### config.mk
export PLATFORM = ihp-sg13g2
export DESIGN_NAME = core_itcm_arb_flat
export DESIGN_NICKNAME = d
export VERILOG_FILES = /design/src/rtl/core_itcm_arb_pkg.sv /design/src/rtl/core_itcm_arb_if.sv /design/src/rtl/core_itcm_prio.sv /design/src/rtl/core_itcm_arb.sv /design/src/flat_wrapper.sv
export SDC_FILE = /design/constraint.sdc
export NUM_CORES = 1
export LEC_CHECK = 0
export ABC_CLOCK_PERIOD_IN_PS = 1380
export BUFFER_PORTS_ARGS = -buffer_cell sg13g2_buf_2
export CAP_MARGIN = 10
export CELL_PAD_IN_SITES_DETAIL_PLACEMENT = 1
export CELL_PAD_IN_SITES_GLOBAL_PLACEMENT = 2
export CORE_UTILIZATION = 12
export DETAILED_ROUTE_END_ITERATION = 12
export HOLD_SLACK_MARGIN = 0.02
export PLACE_DENSITY = 0.91
export SLEW_MARGIN = 20
export SYNTH_ARGS = -nofsm -noshare
export SYNTH_HDL_FRONTEND = slang
export SYNTH_SLANG_ARGS = --single-unit
export TNS_END_PERCENT = 10
### constraint.sdc
create_clock -name clk_i -period 1.38 [get_ports clk_i]
set_clock_uncertainty 0.15 [all_clocks]
set_input_delay 0.138 -clock clk_i [delete_from_list [all_inputs] [get_ports clk_i]]
set_output_delay 0.138 -clock clk_i [all_outputs]
set_load 0.05 [all_outputs]
### src/rtl/core_itcm_arb_pkg.sv
// Shared types and constants for the ITCM arbiter slice.
package core_itcm_arb_pkg;

    localparam int unsigned ITCM_AW_DEFAULT = 14;
    localparam int unsigned BE_W            = 4;
    localparam logic [BE_W-1:0] BE_FULL     = 4'hF;

    // Which port owns the response presented in the cycle after a grant.
    typedef enum logic [1:0] {
        OWNER_NONE = 2'd0,
        OWNER_INST = 2'd1,
        OWNER_DATA = 2'd2
    } resp_owner_e;

    // Response-ownership pipeline stage captured at grant.
    typedef struct packed {
        resp_owner_e owner;
        logic        err;
        logic        rd;
    } resp_t;

endpackage

### src/rtl/core_itcm_arb_if.sv
// Fetch, load/store and SRAM signal bundle seen by the ITCM arbiter.
interface core_itcm_arb_if #(
    parameter int unsigned ADDR_W  = 32,
    parameter int unsigned DATA_W  = 32,
    parameter int unsigned ITCM_AW = 14
);
    logic                                inst_req_i;
    logic [ADDR_W-1:0]                   inst_addr_i;
    logic                                inst_gnt_o;
    logic                                inst_rvalid_o;
    logic [DATA_W-1:0]                   inst_rdata_o;
    logic                                inst_err_o;
    logic                                inst_flush_i;

    logic                                data_req_i;
    logic                                data_we_i;
    logic [core_itcm_arb_pkg::BE_W-1:0]  data_be_i;
    logic [ADDR_W-1:0]                   data_addr_i;
    logic [DATA_W-1:0]                   data_wdata_i;
    logic                                data_gnt_o;
    logic                                data_rvalid_o;
    logic [DATA_W-1:0]                   data_rdata_o;
    logic                                data_err_o;

    logic                                mem_en_o;
    logic                                mem_we_o;
    logic [core_itcm_arb_pkg::BE_W-1:0]  mem_be_o;
    logic [ITCM_AW-1:0]                  mem_addr_o;
    logic [DATA_W-1:0]                   mem_wdata_o;
    logic [DATA_W-1:0]                   mem_rdata_i;

    // Arbiter side.
    modport slave (
        input  inst_req_i, inst_addr_i, inst_flush_i,
        input  data_req_i, data_we_i, data_be_i, data_addr_i, data_wdata_i,
        input  mem_rdata_i,
        output inst_gnt_o, inst_rvalid_o, inst_rdata_o, inst_err_o,
        output data_gnt_o, data_rvalid_o, data_rdata_o, data_err_o,
        output mem_en_o, mem_we_o, mem_be_o, mem_addr_o, mem_wdata_o
    );

    // Requesters plus SRAM side.
    modport master (
        output inst_req_i, inst_addr_i, inst_flush_i,
        output data_req_i, data_we_i, data_be_i, data_addr_i, data_wdata_i,
        output mem_rdata_i,
        input  inst_gnt_o, inst_rvalid_o, inst_rdata_o, inst_err_o,
        input  data_gnt_o, data_rvalid_o, data_rdata_o, data_err_o,
        input  mem_en_o, mem_we_o, mem_be_o, mem_addr_o, mem_wdata_o
    );
endinterface

### src/rtl/core_itcm_prio.sv
// Fixed-priority pick (data first) with a starvation guard for the fetch port.
module core_itcm_prio #(
    parameter int unsigned STARVE_MAX = 4
) (
    input  logic clk_i,
    input  logic rst_i,
    input  logic inst_req_i,
    input  logic data_req_i,
    output logic grant_inst,
    output logic grant_data
);

    localparam int unsigned CNT_W = (STARVE_MAX < 1) ? 1 : $clog2(STARVE_MAX + 1);

    logic [CNT_W-1:0] starve_cnt;
    logic             starved_c;

    assign starved_c = (starve_cnt == CNT_W'(STARVE_MAX));

    // Data wins unless the waiting fetch has been passed over STARVE_MAX times.
    always_comb begin
        grant_inst = 1'b0;
        grant_data = 1'b0;
        if (!rst_i) begin
            if (data_req_i && !(inst_req_i && starved_c)) begin
                grant_data = 1'b1;
            end else if (inst_req_i) begin
                grant_inst = 1'b1;
            end
        end
    end

    // Count consecutive data grants taken while a fetch is waiting.
    always_ff @(posedge clk_i) begin
        if (rst_i) begin
            starve_cnt <= '0;
        end else if (!inst_req_i || grant_inst) begin
            starve_cnt <= '0;
        end else if (grant_data && !starved_c) begin
            starve_cnt <= starve_cnt + CNT_W'(1);
        end
    end

endmodule

### src/rtl/core_itcm_arb.sv
// Single-port ITCM arbiter: grant muxing onto the SRAM and 1-cycle response routing.
module core_itcm_arb
    import core_itcm_arb_pkg::*;
#(
    parameter int unsigned ADDR_W     = 32,
    parameter int unsigned DATA_W     = 32,
    parameter int unsigned ITCM_AW    = ITCM_AW_DEFAULT,
    parameter int unsigned STARVE_MAX = 4
) (
    input  logic            clk_i,
    input  logic            rst_i,
    core_itcm_arb_if.slave  bus
);

    localparam int unsigned HI_LSB = ITCM_AW + 2;

    logic               grant_inst;
    logic               grant_data;
    logic               inst_in_range_c;
    logic               data_in_range_c;
    logic [ITCM_AW-1:0] inst_word_c;
    logic [ITCM_AW-1:0] data_word_c;

    logic               mem_en_c;
    logic               mem_we_c;
    logic [BE_W-1:0]    mem_be_c;
    logic [ITCM_AW-1:0] mem_addr_c;
    logic [DATA_W-1:0]  mem_wdata_c;

    resp_t              resp_d;
    resp_t              resp_q;

    logic               inst_valid_c;
    logic               data_valid_c;
    logic               unused_addr_bits;

    core_itcm_prio #(
        .STARVE_MAX (STARVE_MAX)
    ) u_prio (
        .clk_i      (clk_i),
        .rst_i      (rst_i),
        .inst_req_i (bus.inst_req_i),
        .data_req_i (bus.data_req_i),
        .grant_inst (grant_inst),
        .grant_data (grant_data)
    );

    // Address decode: anything above the ITCM window is an error.
    assign inst_in_range_c  = (bus.inst_addr_i[ADDR_W-1:HI_LSB] == '0);
    assign data_in_range_c  = (bus.data_addr_i[ADDR_W-1:HI_LSB] == '0);
    assign inst_word_c      = bus.inst_addr_i[HI_LSB-1:2];
    assign data_word_c      = bus.data_addr_i[HI_LSB-1:2];
    assign unused_addr_bits = ^{bus.inst_addr_i[1:0], bus.data_addr_i[1:0]};

    // Steer the granted, in-range request onto the SRAM port.
    always_comb begin
        mem_en_c    = 1'b0;
        mem_we_c    = 1'b0;
        mem_be_c    = '0;
        mem_addr_c  = '0;
        mem_wdata_c = '0;
        if (grant_data && data_in_range_c) begin
            mem_en_c    = 1'b1;
            mem_we_c    = bus.data_we_i;
            mem_be_c    = bus.data_we_i ? bus.data_be_i : BE_FULL;
            mem_addr_c  = data_word_c;
            mem_wdata_c = bus.data_wdata_i;
        end else if (grant_inst && inst_in_range_c) begin
            mem_en_c    = 1'b1;
            mem_be_c    = BE_FULL;
            mem_addr_c  = inst_word_c;
        end
    end

    // Next response owner; a fetch flushed in its grant cycle never claims the response.
    always_comb begin
        resp_d = '{owner: OWNER_NONE, err: 1'b0, rd: 1'b0};
        if (grant_data) begin
            resp_d = '{owner: OWNER_DATA, err: !data_in_range_c, rd: !bus.data_we_i};
        end else if (grant_inst && !bus.inst_flush_i) begin
            resp_d = '{owner: OWNER_INST, err: !inst_in_range_c, rd: 1'b1};
        end
    end

    // Response-ownership pipeline register.
    always_ff @(posedge clk_i) begin
        if (rst_i) begin
            resp_q <= '{owner: OWNER_NONE, err: 1'b0, rd: 1'b0};
        end else begin
            resp_q <= resp_d;
        end
    end

    assign inst_valid_c = !rst_i && (resp_q.owner == OWNER_INST) && !bus.inst_flush_i;
    assign data_valid_c = !rst_i && (resp_q.owner == OWNER_DATA);

    assign bus.inst_gnt_o    = grant_inst;
    assign bus.data_gnt_o    = grant_data;
    assign bus.mem_en_o      = mem_en_c;
    assign bus.mem_we_o      = mem_we_c;
    assign bus.mem_be_o      = mem_be_c;
    assign bus.mem_addr_o    = mem_addr_c;
    assign bus.mem_wdata_o   = mem_wdata_c;

    assign bus.inst_rvalid_o = inst_valid_c;
    assign bus.inst_err_o    = inst_valid_c && resp_q.err;
    assign bus.inst_rdata_o  = (inst_valid_c && resp_q.rd && !resp_q.err) ? bus.mem_rdata_i : '0;

    assign bus.data_rvalid_o = data_valid_c;
    assign bus.data_err_o    = data_valid_c && resp_q.err;
    assign bus.data_rdata_o  = (data_valid_c && resp_q.rd && !resp_q.err) ? bus.mem_rdata_i : '0;

endmodule

### src/flat_wrapper.sv
// flat-port wrapper written by rule: the top's interface ports become plain ports
module core_itcm_arb_flat import core_itcm_arb_pkg::*;
#(
    parameter int unsigned ADDR_W     = 32,
    parameter int unsigned DATA_W     = 32,
    parameter int unsigned ITCM_AW    = ITCM_AW_DEFAULT,
    parameter int unsigned STARVE_MAX = 4
)
  (clk_i, rst_i, bus_inst_req_i, bus_inst_addr_i, bus_inst_flush_i, bus_data_req_i, bus_data_we_i, bus_data_be_i, bus_data_addr_i, bus_data_wdata_i, bus_mem_rdata_i, bus_inst_gnt_o, bus_inst_rvalid_o, bus_inst_rdata_o, bus_inst_err_o, bus_data_gnt_o, bus_data_rvalid_o, bus_data_rdata_o, bus_data_err_o, bus_mem_en_o, bus_mem_we_o, bus_mem_be_o, bus_mem_addr_o, bus_mem_wdata_o);
  core_itcm_arb_if #(.ADDR_W(ADDR_W), .DATA_W(DATA_W), .ITCM_AW(ITCM_AW)) bus_i ();
  input  logic clk_i;
  input  logic rst_i;
  input wire logic [$bits(bus_i.inst_req_i)-1:0] bus_inst_req_i;
  input wire logic [$bits(bus_i.inst_addr_i)-1:0] bus_inst_addr_i;
  input wire logic [$bits(bus_i.inst_flush_i)-1:0] bus_inst_flush_i;
  input wire logic [$bits(bus_i.data_req_i)-1:0] bus_data_req_i;
  input wire logic [$bits(bus_i.data_we_i)-1:0] bus_data_we_i;
  input wire logic [$bits(bus_i.data_be_i)-1:0] bus_data_be_i;
  input wire logic [$bits(bus_i.data_addr_i)-1:0] bus_data_addr_i;
  input wire logic [$bits(bus_i.data_wdata_i)-1:0] bus_data_wdata_i;
  input wire logic [$bits(bus_i.mem_rdata_i)-1:0] bus_mem_rdata_i;
  output wire logic [$bits(bus_i.inst_gnt_o)-1:0] bus_inst_gnt_o;
  output wire logic [$bits(bus_i.inst_rvalid_o)-1:0] bus_inst_rvalid_o;
  output wire logic [$bits(bus_i.inst_rdata_o)-1:0] bus_inst_rdata_o;
  output wire logic [$bits(bus_i.inst_err_o)-1:0] bus_inst_err_o;
  output wire logic [$bits(bus_i.data_gnt_o)-1:0] bus_data_gnt_o;
  output wire logic [$bits(bus_i.data_rvalid_o)-1:0] bus_data_rvalid_o;
  output wire logic [$bits(bus_i.data_rdata_o)-1:0] bus_data_rdata_o;
  output wire logic [$bits(bus_i.data_err_o)-1:0] bus_data_err_o;
  output wire logic [$bits(bus_i.mem_en_o)-1:0] bus_mem_en_o;
  output wire logic [$bits(bus_i.mem_we_o)-1:0] bus_mem_we_o;
  output wire logic [$bits(bus_i.mem_be_o)-1:0] bus_mem_be_o;
  output wire logic [$bits(bus_i.mem_addr_o)-1:0] bus_mem_addr_o;
  output wire logic [$bits(bus_i.mem_wdata_o)-1:0] bus_mem_wdata_o;
  assign bus_i.inst_req_i = bus_inst_req_i;
  assign bus_i.inst_addr_i = bus_inst_addr_i;
  assign bus_i.inst_flush_i = bus_inst_flush_i;
  assign bus_i.data_req_i = bus_data_req_i;
  assign bus_i.data_we_i = bus_data_we_i;
  assign bus_i.data_be_i = bus_data_be_i;
  assign bus_i.data_addr_i = bus_data_addr_i;
  assign bus_i.data_wdata_i = bus_data_wdata_i;
  assign bus_i.mem_rdata_i = bus_mem_rdata_i;
  assign bus_inst_gnt_o = bus_i.inst_gnt_o;
  assign bus_inst_rvalid_o = bus_i.inst_rvalid_o;
  assign bus_inst_rdata_o = bus_i.inst_rdata_o;
  assign bus_inst_err_o = bus_i.inst_err_o;
  assign bus_data_gnt_o = bus_i.data_gnt_o;
  assign bus_data_rvalid_o = bus_i.data_rvalid_o;
  assign bus_data_rdata_o = bus_i.data_rdata_o;
  assign bus_data_err_o = bus_i.data_err_o;
  assign bus_mem_en_o = bus_i.mem_en_o;
  assign bus_mem_we_o = bus_i.mem_we_o;
  assign bus_mem_be_o = bus_i.mem_be_o;
  assign bus_mem_addr_o = bus_i.mem_addr_o;
  assign bus_mem_wdata_o = bus_i.mem_wdata_o;
  core_itcm_arb #(.ADDR_W(ADDR_W), .DATA_W(DATA_W), .ITCM_AW(ITCM_AW), .STARVE_MAX(STARVE_MAX)) u_core (.clk_i(clk_i), .rst_i(rst_i), .bus(bus_i));
endmodule
* Yosys cells after proc, flatten, opt, wreduce, memory -nomap -nowiden
Index checks and enable logic that the tools add are counted.
** Word-level totals
- Bits in registers :: 7
- Input bits :: 138
- Output and inout bits :: 122
- Word-level logic and storage cells :: 56
** Cells by class
- Add/subtract/negate cells :: 1
- Equal/unequal tests :: 3
- Muxes and demuxes :: 18
- Reductions and logical operators :: 29
** Operators with widths (count)
- two-way mux 32 bit :: 3
- zero test 16 bit :: 2
- two-way mux 14 bit :: 2
- two-way mux 4 bit :: 4
- logical AND 1 bit :: 15
- zero test 1 bit :: 9
- two-way mux 1 bit :: 8
- OR reduction 2 bit :: 2
- adder 3 x 1 -> 3 bit, second input constant :: 1
- == test 3 bit, second input constant :: 1
- two-way mux 3 bit :: 1
- == test 2 x 1 -> 1 bit, second input constant :: 1
- == test 2 bit, second input constant :: 1
- logical OR 1 bit :: 1

* Logic depth before layout (Yosys ltp)
Gate-level depths: netlist of the first run.
- Word-level depth :: 9
- Mapped depth :: 6

* By module
From an unflattened synthesis of the first run, not the netlist that was laid out.
** Second synthesis, totals
- Cell total of the unflattened synthesis :: 205
- Area, all modules :: 2641.7 µm²
** Modules (own cells, without submodules)
- core_itcm_arb :: instances 1, cells an instance 187, area each 2344.2 µm², seq. area each 196.0 µm²
- core_itcm_prio :: instances 1, cells an instance 18, area each 297.6 µm², seq. area each 147.0 µm²

* Worst setup path after synthesis of the first run
OpenSTA, ideal clock, no wires.
- Path kind :: flip-flop to output port
- Start :: register u_core.resp_q[2] in the netlist's numbering
- End :: output bus_inst_rdata_o[10]
- Data arrival time :: 1233 ps
- Slack :: -141 ps
- Stages on the path, launching flop included :: 7
- Buffers on the path :: 2
- Cell sequence :: dfrbpq_1 -> inv_1 -> nor4_2 -> and2_1 -> buf_2 -> buf_2 -> and2_1
** Between the ends
- Word-level cells in the longest chain between the ends :: 6
** Ends and longest elaborated chain
- start: declaration :: RTL line core_itcm_arb.sv:31 : resp_t resp_q;
- start signal: assignment :: RTL line core_itcm_arb.sv:88 : resp_q <= '{owner: OWNER_NONE, err: 1'b0, rd: 1'b0};
- start signal: assignment :: RTL line core_itcm_arb.sv:90 : resp_q <= resp_d;
- == test 2 x 1 -> 1 bit :: RTL line core_itcm_arb.sv:94 : assign inst_valid_c = !rst_i && (resp_q.owner == OWNER_INST) && !bus.inst_flush_i;
- logical AND 1 bit (2 in series) :: RTL line core_itcm_arb.sv:94
- via bus_inst_rvalid_o :: RTL line flat_wrapper.sv:23 : output wire logic [$bits(bus_i.inst_rvalid_o)-1:0] bus_inst_rvalid_o;
- logical AND 1 bit (2 in series) :: RTL line core_itcm_arb.sv:107 : assign bus.inst_rdata_o = (inst_valid_c && resp_q.rd && !resp_q.err) ? bus.mem_rdata_i : '0;
- two-way mux 32 bit :: RTL line core_itcm_arb.sv:107
- end: declaration :: RTL line flat_wrapper.sv:24 : output wire logic [$bits(bus_i.inst_rdata_o)-1:0] bus_inst_rdata_o;
The timed path passes the listed nets, and every way through them passes these cells.

* Worst setup path after layout of the first run
- Start :: register u_core.u_prio.starve_cnt[1]
- End :: output bus_mem_addr_o[6]
** Between the ends
- Word-level cells in the longest chain between the ends :: 9
- Elaborated cells between the ends (all ways) :: 12
- Classes of those cells :: eq/ne (1); mux (6); reduce/logical (5)
** Ends and longest elaborated chain
- start: declaration :: RTL line core_itcm_prio.sv:15 : logic [CNT_W-1:0] starve_cnt;
- start signal: assignment :: RTL line core_itcm_prio.sv:40 : starve_cnt <= starve_cnt + CNT_W'(1);
- == test 3 bit (*) :: RTL line core_itcm_prio.sv:18 : assign starved_c = (starve_cnt == CNT_W'(STARVE_MAX));
- logical AND 1 bit (*) :: RTL line core_itcm_prio.sv:25 : if (data_req_i && !(inst_req_i && starved_c)) begin
- zero test 1 bit (*) :: RTL line core_itcm_prio.sv:25
- logical AND 1 bit (*) :: RTL line core_itcm_prio.sv:25
- two-way mux 1 bit :: RTL line core_itcm_prio.sv:25
- two-way mux 1 bit :: RTL line core_itcm_prio.sv:24 : if (!rst_i) begin
- logical AND 1 bit :: RTL line core_itcm_arb.sv:68 : end else if (grant_inst && inst_in_range_c) begin
- two-way mux 14 bit :: RTL line core_itcm_arb.sv:68
- two-way mux 14 bit (*) :: RTL line core_itcm_arb.sv:62 : if (grant_data && data_in_range_c) begin
- end: declaration :: RTL line flat_wrapper.sv:33 : output wire logic [$bits(bus_i.mem_addr_o)-1:0] bus_mem_addr_o;
Mark *: on every way between the ends. The rest lies on a longest branch, timed or not.

==> run metrics, run 1 <==
final core area utilization 0.3156; clock root buffer buf_8; number of max-cap violations 0; R2R setup slack ~0.25 ns; Final nets roughly 660; CTS tree built; arrival time worst endpoint 1.14 ns; setup tns final -0.1430 ns; post-synthesis register bit count 7; number of diodes 0; FP Rows 37; Synth area leaders and2_1 (38%), dfrbpq_1 (14%), nand3_1 (12%); synth unique cells 24; Die Y 177.6 µm; Mapped Avg Cell Area 10.75 µm²; worst setup path start u_core.u_prio.starve_cnt[1]; DR pass1 iterations 4; Core Area approximately 20000 µm²; TAP cells 0; # placed instances 511; Layout Cell Area excl Fill approximately 6300 µm²; Switching Power 0.1675 mW; Peak Freq approximately 0.70 GHz; routability cong. between 0.5 and 0.6; worst skew pair latency 0.12 ns; max_slew headroom 0.9191; Seq/Total Area, Yosys 0.1405; reg2reg end u_core.resp_q[1]; hpwl dp 14320 µm; crit-path max FO 6; # DRC 0; Routed WL 16970 µm; startpoint types flip-flop; Worst Tran Pin Value 0.2029 ns; first-pass GRT wire length 22330 µm; largest net degree at the start of global routing 9; Area growth, synth to finish 157.0%; clock transition at the registers of the reported paths 0.02 ns; crit path kind reg -> out; initial antenna violation count 0; type of the most critical hold path in -> reg; vias in the first global route 2691; Initial Util 0.1228; GRT Overall Usage 0.06430; Finish-stage setup viols 10; crit path time final 1.426 ns; Post-Syn Instances between 200 and 250; Area after DPL about 5100 µm²; PwrDens 119.6 nW/µm²; post-synth top area cell and2_1; RSZ-0062 raised after global routing true; Max VDD drop 0.003447 V; clk buf depth 2; status finished, violations left; Post-CTS Hold Fix Bufs 0; Setup WS post-layout -0.04612 ns; mapped cell area 2440 µm²; top cell type's share of synthesized area 0.3792; Critical Path End Type output port; IO Port Bufs 255; hold slack 0.03203 ns; P_leak 875.3 nW; Critical path destination bus_mem_addr_o[6]; Internal Power 0.5817 mW; Sequential Power Share 0.383; htree depth 1; Final Max Tran Viols 0; drt wl/cell around 33 µm; yosys warns 1; Sw Share 0.2234; GRT overflow 0; final hold vios 0; Final period util 1.033; antenna-violating nets left 0; I/O Pins 260; clock tree sinks 7; CTS Buf Count 3; area of the die 31540 µm²; vias around 2600; Comb power frac 0.322; Req. time, crit path 1.09 ns; Reg2Reg Depth 7; DR iter-0 viols 181; Non-Filler Instances 520; Clk pwr share 0.295; max-fanout violation count 0; failing checks negative setup slack; die width approximately 180 µm; detailed-route vias per instance 4.913; R2R Path Start u_core.u_prio.starve_cnt[1]; share of post-route cells with drive strength above 1 0.6596
[sequential cells by signal, summed over array words and instances, names as in the netlist]
register	count
u_core.resp_q	4
u_core.u_prio.starve_cnt	3
[placed cells by master, fill, tap and decap left out]
cell type	n
and2_1	59
nand3_1	32
nand4_1	2
nor2_1	2
or2_1	1
nand3b_1	2
buf_2	192
a21oi_1	3
o21ai_1	17
nand2_2	3
nor4_1	7
nand2b_1	8
dfrbpq_1	4
nor4_2	2
nor3_1	1
and4_1	1
a21oi_2	1
dfrbpq_2	3
nor2b_1	2
tiehi	7
buf_1	19
nor2b_2	2
inv_1	6
buf_8	72
nand2_1	2
buf_4	24
xnor2_1	2
nor3_2	1
and2_2	43
[logic make-up after synthesis]
| group | Yosys count | synth area share |
|---|---|---|
| XOR/XNOR | 2 | 0.01190 |
| AND/OR/NAND/NOR | 170 | 0.6476 |
| other | 1 | 0.002974 |
| flip-flops | 7 | 0.1405 |
| AO/OA/AOI/OAI | 21 | 0.07807 |
| buffers and inverters | 26 | 0.1190 |
[per-stage QoR]
stage / power [mW] / setup WS, ns
6_report: 0.7501 / -0.04612
4_1_cts: 0.7443 / -0.03383
5_1_grt: 0.7795 / -0.1656
3_3_place_gp: 0.5103 / -0.02781
2_1_floorplan: 0.3477 / -0.03700
3_5_place_dp: 0.5194 / -0.05248
[layout make-up]
| type | count | area (µm²) |
|---|---|---|
| Clock buffer | 3 | 70.76 |
| Tie cell | 7 | 50.80 |
| Fill cell | 1535 | 13600 |
| Sequential cell | 7 | 348.4 |
| Inverter | 5 | 27.22 |
| Multi-Input combinational cell | 193 | 1912 |
| Timing Repair Buffer | 304 | 3856 |
| Clock inverter | 1 | 5.443 |
[routing by layer]
metal / vias to the layer above / wire [µm] / track usage
Metal1: 1325 / - / -
Metal2: 1193 / 9631 / 0.1656
Metal3: 37 / 7114 / 0.09872
Metal4: 0 / 223 / 0
Metal5: - / 0 / 0
[what timing repair did]
action,CTS,global route
gates resized for setup,72,97
setup buffers,4,2
setup endpoints to repair,70,95
pin swaps,13,40
hold endpoints to repair,0,0
gates cloned,0,0
[Yosys cell counts]
| cell type | n |
|---|---|
| and4_1 | 1 |
| buf_4 | 1 |
| nor3_2 | 1 |
| o21ai_1 | 17 |
| and2_1 | 102 |
| dfrbpq_1 | 7 |
| a21oi_1 | 4 |
| nor3_1 | 1 |
| buf_8 | 5 |
| nand3b_1 | 2 |
| nand2b_1 | 8 |
| nor2b_1 | 4 |
| nand4_1 | 2 |
| nor4_2 | 1 |
| buf_2 | 12 |
| nor4_1 | 8 |
| tiehi | 1 |
| nor2_1 | 2 |
| nand2_1 | 5 |
| xnor2_1 | 2 |
| inv_1 | 5 |
| or2_1 | 1 |
| buf_1 | 3 |
| nand3_1 | 32 |
[worst min-delay path by stage]
stage	endpoint	cells after the start	startpoint	slack, ns
2_1_floorplan	u_core.resp_q[2]	1	bus_inst_flush_i	0.04
5_1_grt	u_core.resp_q[2]	2	bus_inst_flush_i	0.04
4_1_cts	u_core.resp_q[2]	2	bus_inst_flush_i	0.04
3_5_place_dp	u_core.resp_q[2]	2	bus_inst_flush_i	0.16
6_report	u_core.resp_q[2]	2	bus_inst_flush_i	0.03
3_3_place_gp	u_core.resp_q[2]	2	bus_inst_flush_i	0.15
[power groups by stage]
stage,clock [mW],combinational [mW],sequential (mW)
2_1_floorplan,0,0.0597,0.288
3_3_place_gp,0,0.222,0.288
3_5_place_dp,0,0.231,0.289
4_1_cts,0.224,0.233,0.287
5_1_grt,0.231,0.260,0.288
6_report,0.221,0.242,0.287
[worst max-delay path: stages, from the launching register on]
cell and delay (ns):
dfrbpq_2 0.19, nand2b_1 0.08, o21ai_1 0.11, buf_4 0.15, buf_1 0.08, buf_1 0.07
nand3_1 0.07, o21ai_1 0.11, buf_4 0.16
Note: power is estimated with default switching activity, not from simulation.
==> inputs of run 2 (changes only) <==
Settings changed: CORE_MARGIN set to 35.
==> run metrics, run 2 (synthesis results as in run 1) <==
antenna-violating nets left 0 (unchanged); crit path time final 1.397 ns (-0.02866 ns); fillers 1465 (-4.6%); Peak Freq 0.7156 GHz (+2.1%); # DRC 0 (unchanged); GRT overflow 0 (unchanged); detailed-route vias per instance 5.013 (+2.0%); Global Route Metal3 Usage 0.08709 (-0.01164); final core area utilization 0.3365 (+0.02095); clock root buffer buf_8; drt wl/cell 41.61 µm (+28%); Layout Cell Area excl Fill 6528 µm² (+4.1%); Final period util 1.013 (-0.02077); Metal4 Use GR 0.002103 (+0.002103); vias in the first global route 2725 (+1.3%); Die Y 212.6 µm (+20%); clk buf depth 2 (unchanged); Max stage delay cell, worst path and4_1; Metal2 global-route usage 0.1480 (-0.01757); hpwl dp 19140 µm (+34%); Final nets 661 (+0.30%); arrival time worst endpoint 1.11 ns (-0.03 ns); vias 2617 (+2.4%); die width 212.6 µm (+20%); worst skew pair latency 0.12 ns (about the same); # placed instances 513 (+0.39%); Reg area 348.4 µm² (unchanged); number of diodes 0 (unchanged); CTS tree built; Metal2 WL 12620 µm (+31%); Non-Filler Instances 522 (+0.38%); Finish-stage setup viols 10 (unchanged); Area after DPL 5169 µm² (+1.4%); number of max-cap violations 0 (unchanged); IO Port Bufs 255 (unchanged); crit path kind in -> out; final hold vios 0 (unchanged); routability cong. 0.6326 (+5.9%); max-fanout violation count 0 (unchanged); CTS Buf Count 3 (unchanged); FP Rows 36 (-2.7%); Internal Power 0.6042 mW (+3.9%); Sw Share 0.2285 (+0.005158); Initial Util 0.1258 (+0.002986); commonest non-fill, non-tap cells in the layout buf_2 (172), buf_8 (76), and2_1 (63), buf_4 (43), and2_2 (39); Sequential Power Share 0.366 (-0.017); startpoint types input pin; GRT Max-Usage Layer Metal2; Area growth, synth to finish 167.5%; Comb power frac 0.345 (+0.023); max_slew headroom 0.9407 (+0.02159); slowest stage delay, CP 0.22 ns (+0.03 ns); Worst Tran Pin Value 0.1487 ns (-0.05413 ns); htree depth 1 (unchanged); P_leak 837.2 nW (-4.4%); Switching Power 0.1792 mW (+7.0%); RSZ-0062 raised after global routing true; share of post-route cells with drive strength above 1 0.6648 (+0.005136); crit-path max FO 8 (+2); TAP cells 0 (unchanged); I/O Pins 260 (unchanged); setup tns final -0.08130 ns (+0.06172 ns); PwrDens 120.1 nW/µm² (+0.43%); Critical Path End Type output port; Setup WS post-layout -0.01745 ns (+0.02866 ns); status finished, violations left; Clk pwr share 0.289 (-0.006); GRT Overall Usage 0.05770 (-0.006603); Top Registers u_core.resp_q (4), u_core.u_prio.starve_cnt (3); Core Area 19400 µm² (-2.4%); Final Max Tran Viols 0 (unchanged); DR iter-0 viols 131 (-28%); hold slack 0.04559 ns (+0.01355 ns); initial antenna violation count 0 (unchanged); area of the die 45200 µm² (+43%); Worst path most repeated cell buf_2; Routed WL 21720 µm (+28%); largest net degree at the start of global routing 9 (unchanged); Metal3 routed WL 8940 µm (+26%); DR WL Metal4 159 µm (-29%); number of flip-flops under the largest register name 4 (unchanged); first-pass GRT wire length 27040 µm (+21%); critical path cell sequence buf_2, nor4_2, and4_1, and2_2, buf_2, and2_1, buf_8; largest register by flop count u_core.resp_q; DR pass1 iterations 4 (unchanged); clock tree sinks 7 (unchanged); Req. time, crit path 1.09 ns (about the same); most common cell after layout, fill and taps aside buf_2; Max VDD drop 0.003102 V (-10%); failing checks negative setup slack; clock transition at the registers of the reported paths 0.02 ns (about the same); multi-input logic area 1941 µm² (+1.5%); type of the most critical hold path in -> reg
-- run 2: cell count changes in the layout (fill, tap and decap cells not counted), moves of 3 or more --
cell,before,now
and2_1,59,63
and2_2,43,39
buf_1,19,16
buf_2,192,172
buf_4,24,43
buf_8,72,76
nor4_1,7,4
nor4_2,2,5
-- run 2: area by class of cell --
cell class | count | area share
clock buffer | 3 | 0.01084
clock inverter | 1 | 0.0008338
inverter | 5 | 0.004169
multi-input combinational | 193 | 0.2974
sequential | 7 | 0.05336
tie | 7 | 0.007782
timing repair buffer | 306 | 0.6256
-- run 2: worst paths after layout --
kind | from | end | slack (ns) | cells after the start
worst max register to register | u_core.u_prio.starve_cnt[1] | u_core.resp_q[0] | 0.34 | 5
worst min-delay path | bus_inst_flush_i | u_core.resp_q[0] | 0.05 | 2
worst min register to register | u_core.u_prio.starve_cnt[0] | u_core.resp_q[3] | 0.23 | 2
worst max-delay path | bus_data_addr_i[24] | bus_mem_wdata_o[23] | -0.02 | 7
-- run 2: what timing repair did --
action,in CTS,in global routing
pin swaps,10,37
hold buffers,1,0
setup buffers,3,2
endpoints found under the setup margin,60,99
hold endpoints to repair,1,0
resized for setup,98,93
-- run 2: power groups by stage --
stage | clock, mW | combinational (mW) | sequential, mW
5_1_grt | 0.240 | 0.288 | 0.288
6_report | 0.227 | 0.270 | 0.287
2_1_floorplan | 0 | 0.0597 | 0.288
4_1_cts | 0.230 | 0.248 | 0.287
3_5_place_dp | 0 | 0.241 | 0.289
3_3_place_gp | 0 | 0.232 | 0.288
-- run 2: stage by stage --
stage               setup slack, ns  power, mW
global route                -0.1023     0.8158
global placement           -0.05916     0.5202
detailed placement          -0.1036     0.5299
floorplan                  -0.03700     0.3477
finish                     -0.01745     0.7842
CTS                        -0.03872     0.7655
-- run 2: worst max-delay path, delay by kind of cell --
| kind | cells | cell delay, ns |
|---|---|---|
| AND/OR/NAND/NOR | 4 | 0.68 |
| buffers and inverters | 3 | 0.29 |
-- run 2: per-layer routing --
metal | vias up | part of all wire
Metal1 | 1328 | -
Metal2 | 1273 | 0.58
Metal3 | 16 | 0.41
Metal4 | 0 | 0.0073
Metal5 | - | 0
==> inputs of run 3 (changes only) <==
Settings changed: ABC_AREA set to 1, PLACE_DENSITY 0.91 to 0.92.
==> run metrics, run 3 <==
status completed; Max VDD drop 0.004595 V (+48%); P_leak 877.6 nW (+4.8%); Worst Tran Pin Value 0.1703 ns (+0.02160 ns); CTS Buf Count 3 (unchanged); largest register by flop count u_core.resp_q; worst skew pair latency 0.12 ns (about the same); vias 2550 (-2.6%); CTS tree built; Mapped Avg Cell Area 9.204 µm² (-14%); crit path time final 1.371 ns (-0.02662 ns); hpwl dp 17780 µm (-7.1%); number of diodes 0 (unchanged); clk buf depth 2 (unchanged); RSZ-0062 raised after global routing true; max-fanout violation count 0 (unchanged); type of the most critical hold path in -> reg; R2R setup slack 0.17 ns (-0.17 ns); most common cell after layout, fill and taps aside buf_2; detailed-route vias per instance 4.489 (-10%); DR pass1 iterations 4 (unchanged); Max stage delay cell, worst path dfrbpq_2; # DRC 0 (unchanged); FP Rows 37 (+2.8%); vias in the first global route 2648 (-2.8%); reg2reg end u_core.u_prio.starve_cnt[1]; setup tns final 0 ns (+0.08130 ns); drt wl/cell 35.69 µm (-14%); Synth area leaders nor2_1 (25%), nand2_1 (20%), nor2b_2 (15%); Post-Syn Instances 275 (+21%); GRT Overall Usage 0.05200 (-0.005699); slowest stage delay, CP 0.19 ns (-0.03 ns); share of post-route cells with drive strength above 1 0.6373 (-0.02743); TAP cells 0 (unchanged); number of max-cap violations 0 (unchanged); worst hold start bus_inst_flush_i; clock root buffer buf_8; Area growth, synth to finish 149.6%; Critical Path End Type output port; Reg2Reg Depth 10 (+5); Core Area 20270 µm² (+4.5%); routability cong. 0.6265 (-0.96%); Bufs and invs on worst path 2 (-1); Top Registers u_core.resp_q (4), u_core.u_prio.starve_cnt (3); Final period util 0.9934 (-0.01929); setup slack at placement 0.004131 ns (+0.1077 ns); post-synth top area cell nor2_1; area of the die 46320 µm² (+2.5%); startpoint types flip-flop; post-synthesis register bit count 7 (unchanged); clock tree sinks 7 (unchanged); Seq/Total Area, Yosys 0.1355 (-0.005037); WHS Endpoint u_core.resp_q[2]; crit path kind reg -> out; hold slack 0.02116 ns (-0.02442 ns); Setup WS post-layout 0.009168 ns (+0.02662 ns); DR iter-0 viols 63 (-52%); antenna-violating nets left 0 (unchanged); largest net degree at the start of global routing 9 (unchanged); IO Port Bufs 255 (unchanged); Non-Filler Instances 568 (+8.8%); CP delay by family, top simple AND/OR/NAND/NOR gates; total power 0.7592 mW (-3.2%); R2R Path Start u_core.u_prio.starve_cnt[0]; GRT overflow 0 (unchanged); clock transition at the registers of the reported paths 0.02 ns (about the same); initial antenna violation count 0 (unchanged); synth unique cells 20 (-17%); number of flip-flops under the largest register name 4 (unchanged); Most used DFF post-synth dfrbpq_1; Cells on Worst Hold Path 2 (unchanged); Finish-stage setup viols 0 (-10); Worst path most repeated cell nand2_2; Req. time, crit path 1.09 ns (about the same); yosys warns 1 (unchanged); Initial Util 0.1248 (-0.0009516); htree depth 1 (unchanged); PwrDens 120.2 nW/µm² (about the same); Peak Freq 0.7295 GHz (+1.9%); Die Y 215.2 µm (+1.2%); crit-path max FO 7 (-1); I/O Pins 260 (unchanged); top cells by count, synth nor2_1 (87), nand2_1 (69), inv_1 (42); Final nets 707 (+7.0%); # placed instances 552 (+7.6%); top cell type's share of synthesized area 0.2495 (-0.1297); final hold vios 0 (unchanged); critical path cell sequence nor2_2, nand3_1, nand2_2, nand2_2, nor2_2, buf_8, nand2_2, nand2_2, buf_8; first-pass GRT wire length 24750 µm (-8.4%); mapped cell area 2531 µm² (+3.7%); die width 215.2 µm (+1.2%); arrival time worst endpoint 1.08 ns (-0.03 ns); Final Max Tran Viols 0 (unchanged); Routed WL 20270 µm (-6.7%); top-count cell post-synth nor2_1; commonest non-fill, non-tap cells in the layout buf_2 (171), nor2_1 (77), buf_8 (54), buf_4 (53), inv_1 (42); max_slew headroom 0.9321 (-0.008614)
run 3: cell types whose count changed in the layout (fill, tap and decap cells not counted), moves of 22 or more:
cell,change
nor2_1,+75
and2_2,-39
nor2b_2,+29
nand2_2,+28
nand3_1,-30
nand2_1,+38
and2_1,-62
inv_1,+36
buf_8,-22
run 3: where the power goes:
group	total [mW]	internal, mW	switching, mW
sequential	0.286	0.283	0.00210
clock	0.217	0.161	0.0544
combinational	0.257	0.157	0.100
total	0.759	0.602	0.156
run 3: cell families (layout without fill, tap and decap cells):
group           Yosys count  in the layout  share of synthesized area
xor+xnor                  1              1                   0.005735
buf+inv                  56            343                     0.1663
compound gates            1              1                   0.003584
other cells               1              7                   0.002867
simple gates            209            209                     0.6860
flops                     7              7                     0.1355
run 3: final cells by class:
cell class | instances | area [µm²]
fill | 1620 | 13960
timing repair buffer | 296 | 3685
multi-input combinational | 211 | 1920
sequential | 7 | 344.7
inverter | 43 | 241.3
clock buffer | 3 | 70.76
tie | 7 | 50.80
clock inverter | 1 | 5.443
run 3: worst max-delay path by stage:
stage                                 from                    to  slack, ns  cells after the start
5_1_grt        u_core.u_prio.starve_cnt[0]     bus_mem_addr_o[5]      -0.09                      9
3_5_place_dp           bus_data_addr_i[23]     bus_mem_addr_o[9]      0.004                     11
3_3_place_gp           bus_data_addr_i[23]     bus_mem_addr_o[9]       0.01                     11
4_1_cts        u_core.u_prio.starve_cnt[1]     bus_mem_addr_o[2]      -0.03                      9
2_1_floorplan             u_core.resp_q[3]  bus_data_rdata_o[10]       -0.1                      6
6_report       u_core.u_prio.starve_cnt[0]     bus_mem_addr_o[5]      0.009                      9
run 3: stage by stage:
| stage | cell area (µm²) | util |
|---|---|---|
| final | 6318 | 0.3116 |
| after global routing | 6318 | 0.3116 |
| after CTS | 5603 | 0.2764 |
| after detailed placement | 5024 | 0.2478 |
| after global placement | 5024 | 0.2478 |
| after floorplan | 2582 | - |
run 3: timing repair:
| action | CTS | global route |
|---|---|---|
| setup buffers | 5 | 6 |
| hold endpoints to repair | 1 | 0 |
| endpoints found under the setup margin | 67 | 111 |
| resized for setup | 78 | 115 |
| hold buffers | 1 | 0 |
| pin swaps | 5 | 5 |
run 3: routing by layer:
metal   vias up  GRT usage  share of wire  wire length (µm)
Metal3       22    0.09183           0.47              9581
Metal5        -          0              0                 0
Metal1     1364          -              -                 -
Metal2     1164     0.1186           0.52             10560
Metal4        0          0         0.0063               127
